==> config.mk <==
export PLATFORM = asap7
export DESIGN_NAME = hls_deadlock_persist_monitor
export DESIGN_NICKNAME = d
export VERILOG_FILES = /design/src/rtl/hls_deadlock_persist_monitor.sv
export SDC_FILE = /design/constraint.sdc
export NUM_CORES = 1
export LEC_CHECK = 0
export BUFFER_PORTS_ARGS = -buffer_cell BUFx4_ASAP7_75t_R
export CAP_MARGIN = 10
export CORE_ASPECT_RATIO = 0.6
export CORE_UTILIZATION = 55
export CORNER = WC
export CTS_BUF_LIST = BUFx8_ASAP7_75t_R BUFx16f_ASAP7_75t_R
export DETAILED_ROUTE_END_ITERATION = 8
export MAX_ROUTING_LAYER = M5
export PLACE_DENSITY = 0.79
export SLEW_MARGIN = 20
export SYNTH_ARGS = -nofsm -noshare
export SYNTH_HDL_FRONTEND = slang
export SYNTH_SLANG_ARGS = --single-unit
==> constraint.sdc <==
# times in ps, capacitances in fF
create_clock -name clock -period 878 [get_ports clock]
set_clock_uncertainty 10 [all_clocks]
set_input_delay 175.6 -clock clock [delete_from_list [all_inputs] [get_ports clock]]
set_output_delay 175.6 -clock clock [all_outputs]
set_load 1 [all_outputs]
==> src/rtl/hls_deadlock_persist_monitor.sv <==
// Deadlock monitor for one level of the HLS dataflow debug tree: a blocked-but-not-idle
// condition must persist for a programmable number of cycles before block is raised.
module hls_deadlock_persist_monitor #(
    parameter int NUM_AXIS = 7,
    parameter int NUM_INST = 7,
    parameter int NUM_SUB  = 1,
    parameter int THRESH_W = 16
) (
    input  logic                clock,
    input  logic                reset_n,
    input  logic [NUM_AXIS-1:0] axis_block_sigs,
    input  logic [NUM_INST-1:0] inst_idle_sigs,
    input  logic [NUM_SUB-1:0]  sub_block_sigs,
    input  logic [THRESH_W-1:0] threshold,
    input  logic                sticky_en,
    input  logic                clear,
    output logic                block,
    output logic [NUM_AXIS-1:0] block_src,
    output logic [NUM_SUB-1:0]  sub_src,
    output logic [THRESH_W-1:0] block_cycles,
    output logic [1:0]          state_dbg
);

    typedef enum logic [1:0] {
        ST_IDLE    = 2'd0,
        ST_SUSPECT = 2'd1,
        ST_BLOCKED = 2'd2
    } state_t;

    state_t              state_q, state_d;
    logic [THRESH_W-1:0] cnt_q, cnt_d;
    logic [THRESH_W-1:0] thr_q, thr_d;
    logic [THRESH_W-1:0] thr_eff;
    logic [THRESH_W-1:0] cnt_inc;
    logic                cand;
    logic                enter_blocked;

    // All instances idle means the channels are merely quiescent, not deadlocked.
    assign cand    = (|axis_block_sigs || |sub_block_sigs) && !(&inst_idle_sigs);
    assign thr_eff = (threshold == '0) ? THRESH_W'(1) : threshold;
    assign cnt_inc = cnt_q + THRESH_W'(1);

    always_ff @(posedge clock or negedge reset_n) begin
        if (!reset_n) begin
            state_q <= ST_IDLE;
            cnt_q   <= '0;
            thr_q   <= '0;
        end else begin
            state_q <= state_d;
            cnt_q   <= cnt_d;
            thr_q   <= thr_d;
        end
    end

    always_comb begin
        state_d       = state_q;
        cnt_d         = cnt_q;
        thr_d         = thr_q;
        enter_blocked = 1'b0;
        if (clear) begin
            state_d = ST_IDLE;
            cnt_d   = '0;
        end else begin
            case (state_q)
                ST_IDLE: begin
                    cnt_d = '0;
                    if (cand) begin
                        cnt_d = THRESH_W'(1);
                        thr_d = thr_eff;
                        if (thr_eff == THRESH_W'(1)) begin
                            state_d       = ST_BLOCKED;
                            enter_blocked = 1'b1;
                        end else begin
                            state_d = ST_SUSPECT;
                        end
                    end
                end
                ST_SUSPECT: begin
                    if (!cand) begin
                        state_d = ST_IDLE;
                        cnt_d   = '0;
                    end else begin
                        cnt_d = cnt_inc;
                        if (cnt_inc == thr_q) begin
                            state_d       = ST_BLOCKED;
                            enter_blocked = 1'b1;
                        end
                    end
                end
                ST_BLOCKED: begin
                    if (!sticky_en && !cand) begin
                        state_d = ST_IDLE;
                        cnt_d   = '0;
                    end
                end
                default: begin
                    state_d = ST_IDLE;
                    cnt_d   = '0;
                end
            endcase
        end
    end

    // Debug capture: sources snapshot on the entry decision, duration saturates.
    always_ff @(posedge clock or negedge reset_n) begin
        if (!reset_n) begin
            block_src    <= '0;
            sub_src      <= '0;
            block_cycles <= '0;
        end else if (clear) begin
            block_src    <= '0;
            sub_src      <= '0;
            block_cycles <= '0;
        end else if (enter_blocked) begin
            block_src    <= axis_block_sigs;
            sub_src      <= sub_block_sigs;
            block_cycles <= '0;
        end else if (state_q == ST_BLOCKED && block_cycles != '1) begin
            block_cycles <= block_cycles + THRESH_W'(1);
        end
    end

    always_comb begin
        block     = (state_q == ST_BLOCKED);
        state_dbg = state_q;
    end

endmodule

==> results of run 1 <==
-- layer usage --
metal | up-vias | part of all wire (%) | wire [µm] | track usage (%)
M7 | - | 0 | 0 | -
M4 | 48 | 13 | 131 | 3.69
M2 | 2068 | 42 | 432 | 24.9
M3 | 288 | 42 | 432 | 16.1
M1 | 1409 | - | - | -
M6 | 0 | 0 | 0 | -
M5 | 0 | 3.5 | 36 | 3.11
-- power groups by stage --
stage / clock network [mW] / logic, mW / registers, mW
3_3_place_gp: 0 / 0.0839 / 0.0742
3_5_place_dp: 0 / 0.0853 / 0.0742
2_1_floorplan: 0 / 0.0705 / 0.0715
5_1_grt: 0.0613 / 0.0899 / 0.0744
6_report: 0.0582 / 0.0856 / 0.0738
4_1_cts: 0.0589 / 0.0856 / 0.0735
-- cell families after synthesis --
| logic type | after synthesis |
|---|---|
| buf+inv | 62 |
| flops | 58 |
| other cells | 1 |
| simple gates | 131 |
| xor+xnor | 28 |
| compound gates | 88 |
-- stage by stage --
step | setup slack [ps] | cells | hold slack (ps)
after floorplan | 240 | 425 | 93.8
after global placement | 161 | 518 | 97.0
after detailed placement | 151 | 518 | 98.4
after CTS | 149 | 533 | 98.9
after global routing | 130 | 533 | 101
final | 144 | 533 | 98.6
-- critical path, delay by kind of cell, from the launching register on --
family | cells | cell delay [ps]
xor gates and xnor gates | 1 | 36
DFF | 1 | 113
AOI/OAI and AO/OA | 2 | 175
and+or+nand+nor | 4 | 385
-- synth_stat cells (2+ instances only) --
master       count  area share (%)
OR4x1           15             3.0
AND4x1           2            0.40
NOR2x1          32             5.5
OR3x1           23             3.9
AND2x2          14             2.4
XOR2x2           9             2.8
NAND2x1         14             2.4
AO32x1           6             1.4
DFFASRHQNx1     58              43
OR2x2           10             1.7
OA211x2         12             2.7
NAND3x1          2            0.63
AND3x1          10             1.7
OAI21x1         14             3.2
BUFx2           19             2.7
OR5x1            7             1.6
INVx1           39             3.3
XNOR2x2         18             5.6
BUFx3            3            0.51
AO21x1          37             6.3
OA21x2          14             2.8
-- state kept, by name, indices dropped and copies added (netlist names) --
signal	cells
cnt_q	16
thr_q	16
block_cycles	16
sub_src	1
state_dbg	2
block_src	7
-- cell type report --
type | count | area (µm²)
multi-input combinational | 247 | 25.8
clock inverter | 3 | 0.175
inverter | 39 | 1.71
sequential | 58 | 22.0
fill | 496 | 28.4
tap | 54 | 1.57
clock buffer | 12 | 2.10
tie | 58 | 2.54
timing repair buffer | 62 | 6.31
-- final timing paths --
| path | slack [ps] | from | end | depth (start not counted) |
|---|---|---|---|---|
| max | 144 | cnt_q[1] | block_cycles[3] | 7 |
| min | 99 | block_cycles[5] | block_cycles[5] | 2 |
| max reg2reg | 144 | cnt_q[1] | block_cycles[3] | 7 |
| min reg2reg | 99 | block_cycles[5] | block_cycles[5] | 2 |
| max in group asynchronous | 665 | reset_n | block_cycles[4] | 1 |
| min in group asynchronous | 132 | reset_n | cnt_q[10] | 1 |
==> flow_summary_export.csv, run 1 <==
group,metric,value,unit
placed_design,dp_hpwl,802,µm
synthesis,ys.flop_type,"DFFASRHQNx1",
clocking,cts.clk_slew.worst_paths,19,ps
floorplan,io_pins,62,
layout,mostFrequentLayoutCell,"BUFx4",
layout,drive_gt1_share,32.2,%
timing,timing.final.crit_share,83.6,%
placed_design,place_congestion,0.599,
synthesis,synth_comb_area_leader,"simple AND/OR/NAND/NOR gates",
power,p_int,0.143,mW
synthesis,synth_area,51.3,µm²
clocking,clk_path_buf_depth,2,
setup_path,arrival,788,ps
clocking,cts_resized,0,
setup_path,path_cells,"OR4x1 -> OR4x1 -> XNOR2x1 -> OR5x1 -> OR5x1 -> OA211x2 -> OA211x2",
timing,finalMaxSlewViolations,0,
drt,via_per_inst,7.15,
global_routing,grt_pass1_wl,1680,µm
worst_hold_path,hold_class,"flop to flop",
drt,vias,3813,
synthesis,ys_warn_count,1,
synthesis,synth-compound-area-share,17.8,%
synthesis,synth_cells,368,
timing,worst_slew_pin_slew,218,ps
layout,fin_nets,510,
power,p_comb_share,39.3,%
power,finalPower,0.218,mW
drt,wirelength,1030,µm
setup_path,path_class,"flop to flop",
timing,setup_tns,0,ps
timing,rsz0062_at_grt,"no",
drt,drc,0,
placed_design,place_area,59.9,µm²
setup_path,cp_slowest_stage_delay,119,ps
power,leakage,702,nW
layout,syn2layout_area_growth,21.2,%
power,power.density,3500,nW/µm²
power,ir_drop,1170,µV
power,switchingPower,0.0736,mW
layout,num_antenna_cells,0,
synthesis,synthXorXnorAreaFrac,8.78,%
setup_path,cpMaxStageDelayCell,"OR5x1",
floorplan,rows,27,
drt,ant_nets,0,
setup_path,cp_max_fo,16,
synthesis,yosysSeqAreaShare,42.9,%
timing,slew_headroom,31.7,%
layout,fin_area,62.2,µm²
clocking,cts_setup_buffers,0,
clocking,h-tree-depth,3,
floorplan,design.core.area,90.5,µm²
power,pwr-share-clk,26.7,%
setup_path,start_kind,"flop",
synthesis,synthAdderAreaFrac,0,%
layout,mostFrequentLayoutCells,"BUFx4 (61), DFFASRHQNx1 (58), TIEHIx1 (58)",
layout,postLayoutCoreUtil,68.7,%
synthesis,syn_avg_cell_area,0.139,µm²
drt,drtIter0Drc,130,
timing,hold_viol_final,0,
power,power_frac_seq,33.9,%
clocking,clk_latency,74,ps
synthesis,ys_types,31,
outcome,status,"finished clean",
global_routing,overflow,0,
power,sw_frac_of_total,33.8,%
clocking,cts_tree,"built",
setup_path,worstSetupEndpointType,"flop",
global_routing,first_global_vias,3422,
clocking,cts_buffers,9,
setup_path,cp_data_required_time,932,ps
floorplan,die_area,137,µm²
clocking,cts.sinks,58,
timing,fmax,1360,MHz
flow_run,maxCapViolations,0,
drt,routedWlPerCell,1.94,µm
drt,firstDrtPassIters,4,
clocking,cts-root-buf,"BUFx8",
synthesis,async_flop_share,100,%
global_routing,track_usage,12.6,%
floorplan,initial_core_util,56.7,%
synthesis,yosys.area_share.simple,23.7,%
timing,fin_crit,734,ps
global_routing,grt_max_degree,59,
synthesis,ys_seq_elements,58,
clocking,ctsHoldBuffers,0,
timing,finalSetupViolCount,0,
placed_design,numPortBuffers,61,
floorplan,die_x,14.5,µm
floorplan,die_h,9.48,µm
Power figures use the tool's default switching activity.
==> inputs of run 2 (changes only) <==
==> constraint.sdc (replaced) <==
# times in ps, capacitances in fF
create_clock -name clock -period 730 [get_ports clock]
set_clock_uncertainty 10 [all_clocks]
set_input_delay 146 -clock clock [delete_from_list [all_inputs] [get_ports clock]]
set_output_delay 146 -clock clock [all_outputs]
set_load 1 [all_outputs]
==> run 2 against run 1 <==
Effect of this change:
- fmax grew 5.8%
- worst hold slack gained 3.0 ps
- global-route usage grew 0.57 points
- final area grew 0.99%
- final cell count grew 1.5%
- combinational power grew 21%
- via count grew 1.9%
- power grew 23%
- worst setup slack lost 110 ps
==> flow_summary_export.csv, run 2 (synthesized netlist as in run 1, its figures left out) <==
group,metric,value,unit
drt,ant_nets,0,
setup_path,cp_data_required_time,785,ps
placed_design,place_inst,525,
clocking,h-tree-depth,3,
floorplan,initial_core_util,56.7,%
timing,fin_crit,694,ps
worst_hold_path,hp-start,"cnt_q[6]",
global_routing,grtUsagem4,3.78,%
worst_hold_path,min_to,"cnt_q[6]",
layout,top_regs,"block_cycles x16, cnt_q x16, thr_q x16",
placed_design,place_congestion,0.592,
clocking,cts_resized,0,
timing,finalSetupViolCount,0,
floorplan,design.core.area,90.5,µm²
clocking,cts.clk_slew.worst_paths,21,ps
global_routing,grt_pass1_wl,1740,µm
floorplan,die_area,137,µm²
clocking,ctsHoldBuffers,0,
timing,finalMaxSlewViolations,0,
setup_path,cp_max_fo,16,
drt,via_per_inst,7.18,
clocking,clk_latency,75,ps
drt,drtIter0Drc,82,
setup_path,start_kind,"flop",
global_routing,grtUsagem3,16.8,%
setup_path,rr_startpoint,"cnt_q[1]",
floorplan,rows,27,
global_routing,grt_util_m2,26.0,%
clocking,cts_setup_buffers,0,
flow_run,maxCapViolations,0,
timing,hold_viol_final,0,
clocking,cts-root-buf,"BUFx8",
clocking,clk_path_buf_depth,2,
setup_path,r2r_cells,7,
global_routing,overflow,0,
layout,mostFrequentLayoutCell,"BUFx4",
drt,routedWlPerCell,2.01,µm
drt,vias,3886,
clocking,cts.sinks,58,
setup_path,r2r_slack,36,ps
drt,drc,0,
floorplan,io_pins,62,
layout,num_antenna_cells,0,
clocking,cts_tree,"built",
global_routing,track_usage,13.2,%
drt,firstDrtPassIters,3,
setup_path,arrival,749,ps
clocking,cts_buffers,9,
layout,fin_nets,517,
timing,rsz0062_at_grt,"no",
timing,slew_headroom,34.9,%
layout,instances_no_fill,541,
layout,drive_gt1_share,33.5,%
worst_hold_path,hold_class,"flop to flop",
timing,fmax,1440,MHz
layout,syn2layout_area_growth,22.4,%
global_routing,busiest_layer,"M2",
placed_design,dp_hpwl,824,µm
power,leakage,715,nW
global_routing,first_global_vias,3536,
floorplan,die_h,9.48,µm
global_routing,grt_max_degree,59,
timing,timing.final.crit_share,95.1,%
timing,worst_slew_pin_slew,208,ps
floorplan,die_x,14.5,µm
timing,setup_tns,0,ps
setup_path,worstSetupEndpointType,"flop",
setup_path,path_class,"flop to flop",
outcome,status,"finished clean",
placed_design,numPortBuffers,61,
power,power.density,4260,nW/µm²
layout,mostFrequentLayoutCells,"BUFx4 (61), DFFASRHQNx1 (58), TIEHIx1 (58)",
drt,wirelength,1090,µm
power,ir_drop,1560,µV
setup_path,r2r-end,"block_cycles[3]",
worst_hold_path,holdPathStages,2,
-- run 2: worst max-delay path, cell delays in order, from the launching register on --
cell,delay (ps)
DFFASRHQNx1,114
OR4x1,113
OR4x1,85
XNOR2x1,37
OR5x1,68
OR5x1,89
OA211x2,88
OA211x2,77
-- run 2: worst max-delay path by stage --
stage	startpoint	end	cells after the start
after global placement	threshold[8]	block_cycles[3]	8
after floorplan	cnt_q[7]	state_dbg[1]	9
after CTS	cnt_q[1]	block_cycles[3]	7
after detailed placement	threshold[8]	block_cycles[3]	8
final	cnt_q[1]	block_cycles[3]	7
after global routing	cnt_q[1]	block_cycles[3]	7
-- run 2: layout make-up --
cell class | instances | area [µm²]
fill | 484 | 27.8
multi-input combinational | 247 | 25.8
sequential | 58 | 22.0
timing repair buffer | 69 | 6.81
tie | 58 | 2.54
clock buffer | 12 | 2.10
inverter | 39 | 1.71
tap | 54 | 1.57
clock inverter | 4 | 0.292
-- run 2: where the power goes --
| group | switching (mW) | internal (mW) | total, mW |
|---|---|---|---|
| clock | 0.0289 | 0.0449 | 0.0739 |
| combinational | 0.0481 | 0.0555 | 0.104 |
| sequential | 0.0165 | 0.0729 | 0.0896 |
-- run 2: metrics by stage --
stage / hold slack, ps / instance area, µm² / setup WS (ps) / util, % / power, mW
after floorplan: 93.8 / 53.8 / 93.5 / - / 0.171
after global placement: 97.1 / 60.4 / 49.9 / 66.7 / 0.192
after detailed placement: 101 / 60.4 / 42.5 / 66.7 / 0.193
after CTS: 102 / 62.8 / 43.9 / 69.3 / 0.267
after global routing: 101 / 62.8 / 24.8 / 69.3 / 0.275
final: 102 / 62.8 / 35.8 / 69.3 / 0.268
-- run 2: layer usage --
| layer | vias up | wire, µm |
|---|---|---|
| M3 | 333 | 469 |
| M2 | 2077 | 445 |
| M7 | - | 0 |
| M1 | 1424 | - |
| M6 | 0 | 0 |
| M4 | 52 | 137 |
| M5 | 0 | 37 |
==> inputs of run 3 (changes only) <==
--- a/config.mk
+++ b/config.mk
@@ -8,12 +8,14 @@
 export BUFFER_PORTS_ARGS = -buffer_cell BUFx4_ASAP7_75t_R
 export CAP_MARGIN = 10
 export CORE_ASPECT_RATIO = 0.6
+export CORE_MARGIN = 1
 export CORE_UTILIZATION = 55
 export CORNER = WC
 export CTS_BUF_LIST = BUFx8_ASAP7_75t_R BUFx16f_ASAP7_75t_R
 export DETAILED_ROUTE_END_ITERATION = 8
 export MAX_ROUTING_LAYER = M5
-export PLACE_DENSITY = 0.79
+export PLACE_DENSITY = 0.9
+export SKIP_CTS_REPAIR_TIMING = 1
 export SLEW_MARGIN = 20
 export SYNTH_ARGS = -nofsm -noshare
 export SYNTH_HDL_FRONTEND = slang
==> run 3 against run 2 <==
Effect of this change:
- combinational power about the same
- die area unchanged
- critical path depth increased by 1
- sequential share of layout area decreased by 0.17 points
- critical endpoint is now state_dbg[1]
- highest routed layer unchanged
==> flow_summary_export.csv, run 3 (synthesized netlist as in run 1, its figures left out) <==
group,metric,value,unit
outcome,status,"finished clean",
global_routing,first_global_vias,3548,
timing,timing.final.crit_share,94.9,%
layout,drive_gt1_share,34.0,%
floorplan,io_pins,62,
flow_run,maxCapViolations,0,
timing,fin_crit,693,ps
drt,drtIter0Drc,135,
layout,syn2layout_area_growth,23.0,%
layout,mostFrequentLayoutCell,"BUFx4",
setup_path,r2r_slack,37,ps
clocking,cts_buffers,9,
clocking,h-tree-depth,3,
drt,wirelength,1060,µm
drt,routedWlPerCell,1.94,µm
timing,finalMaxSlewViolations,0,
timing,hold_viol_final,0,
global_routing,overflow,0,
drt,drc,0,
setup_path,arrival,728,ps
global_routing,track_usage,12.8,%
setup_path,rr_startpoint,"cnt_q[2]",
timing,fmax,1440,MHz
placed_design,place_congestion,0.629,
setup_path,r2r_cells,8,
setup_path,start_kind,"flop",
layout,mostFrequentLayoutCells,"BUFx4 (61), DFFASRHQNx1 (58), TIEHIx1 (58)",
worst_hold_path,hp-start,"block_cycles[5]",
timing,slew_headroom,31.7,%
layout,fin_nets,521,
layout,instances_no_fill,545,
clocking,clk_latency,75,ps
layout,num_antenna_cells,0,
layout,postLayoutCoreUtil,69.7,%
setup_path,cp_data_required_time,765,ps
setup_path,cp_max_fo,12,
clocking,cts.sinks,58,
floorplan,initial_core_util,56.7,%
worst_hold_path,holdPathStages,2,
setup_path,r2r-end,"state_dbg[1]",
timing,setup_tns,0,ps
setup_path,path_class,"flop to flop",
timing,worst_slew_pin_slew,219,ps
timing,finalSetupViolCount,0,
placed_design,place_inst,529,
clocking,clk_path_buf_depth,2,
clocking,cts-root-buf,"BUFx8",
floorplan,die_area,137,µm²
worst_hold_path,hold_class,"flop to flop",
floorplan,die_x,14.5,µm
drt,vias,3851,
power,leakage,722,nW
timing,finalHoldWorstSlack,98.4,ps
layout,top_regs,"block_cycles x16, cnt_q x16, thr_q x16",
timing,rsz0062_at_grt,"no",
floorplan,die_h,9.48,µm
power,power.density,4220,nW/µm²
global_routing,grt_pass1_wl,1710,µm
placed_design,dp_hpwl,813,µm
floorplan,rows,27,
worst_hold_path,min_to,"block_cycles[5]",
drt,via_per_inst,7.07,
power,ir_drop,1500,µV
layout,fillers,449,
clocking,cts_tree,"built",
drt,firstDrtPassIters,4,
global_routing,grt_max_degree,59,
setup_path,worstSetupEndpointType,"flop",
drt,ant_nets,0,
floorplan,design.core.area,90.5,µm²
placed_design,numPortBuffers,61,
clocking,cts.clk_slew.worst_paths,21,ps
-- run 3: cell count changes in the layout (fill, tap and decap cells not counted) --
cell,before,now
BUFx2,8,11
INVx2,2,1
INVx4,2,1
INVx3,0,2
BUFx3,0,1
-- run 3: final cells by class --
type                    instances  area (µm²)  area share [%]
clock inverters                 4       0.292           0.462
flip-flops and latches         58        22.0            34.9
tie cells                      58        2.54            4.02
well taps                      54        1.57            2.50
repair buffers                 73        7.12            11.3
clock buffers                  12        2.10            3.33
inverters                      39        1.71            2.70
multi-input cells             247        25.8            40.9
-- run 3: per-stage QoR --
step | setup slack, ps | power [mW] | instance area, µm²
after CTS | 41.8 | 0.266 | 63.1
final | 37.0 | 0.266 | 63.1
after detailed placement | 44.4 | 0.192 | 60.7
after global placement | 52.2 | 0.191 | 60.7
after floorplan | 93.5 | 0.171 | 53.8
after global routing | 15.3 | 0.275 | 63.1
-- run 3: routing by layer --
metal / GRT usage [%] / routed length [µm] / vias to the layer above / part of all wire (%)
M1: - / - / 1432 / -
M5: 3.49 / 40 / 0 / 3.8
M4: 3.09 / 132 / 50 / 13
M2: 24.4 / 409 / 2044 / 39
M7: - / 0 / - / 0
M6: - / 0 / 0 / 0
M3: 17.7 / 474 / 325 / 45
-- run 3: worst max-delay path by stage --
| stage | slack [ps] | depth (start not counted) | startpoint | endpoint |
|---|---|---|---|---|
| 3_3_place_gp | 52 | 8 | threshold[8] | block_cycles[3] |
| 4_1_cts | 42 | 8 | cnt_q[2] | state_dbg[1] |
| 5_1_grt | 15 | 8 | cnt_q[2] | state_dbg[1] |
| 3_5_place_dp | 44 | 8 | threshold[8] | block_cycles[3] |
| 2_1_floorplan | 94 | 9 | cnt_q[7] | state_dbg[1] |
| 6_report | 37 | 8 | cnt_q[2] | state_dbg[1] |
-- run 3: critical path, cell delays in order (launching register included) --
cell,delay (ps)
DFFASRHQNx1,112
OR4x1,111
OR4x1,83
XNOR2x1,37
OR5x1,67
OR5x1,82
BUFx2,55
OAI21x1,55
OR2x2,48
-- run 3: where the power goes --
group / switching [mW] / leakage [nW] / internal, mW / total [mW]
clock: 0.0285 / 43.8 / 0.0450 / 0.0736
sequential: 0.0150 / 115 / 0.0729 / 0.0881
combinational: 0.0486 / 563 / 0.0557 / 0.105
total: 0.0921 / 722 / 0.174 / 0.266
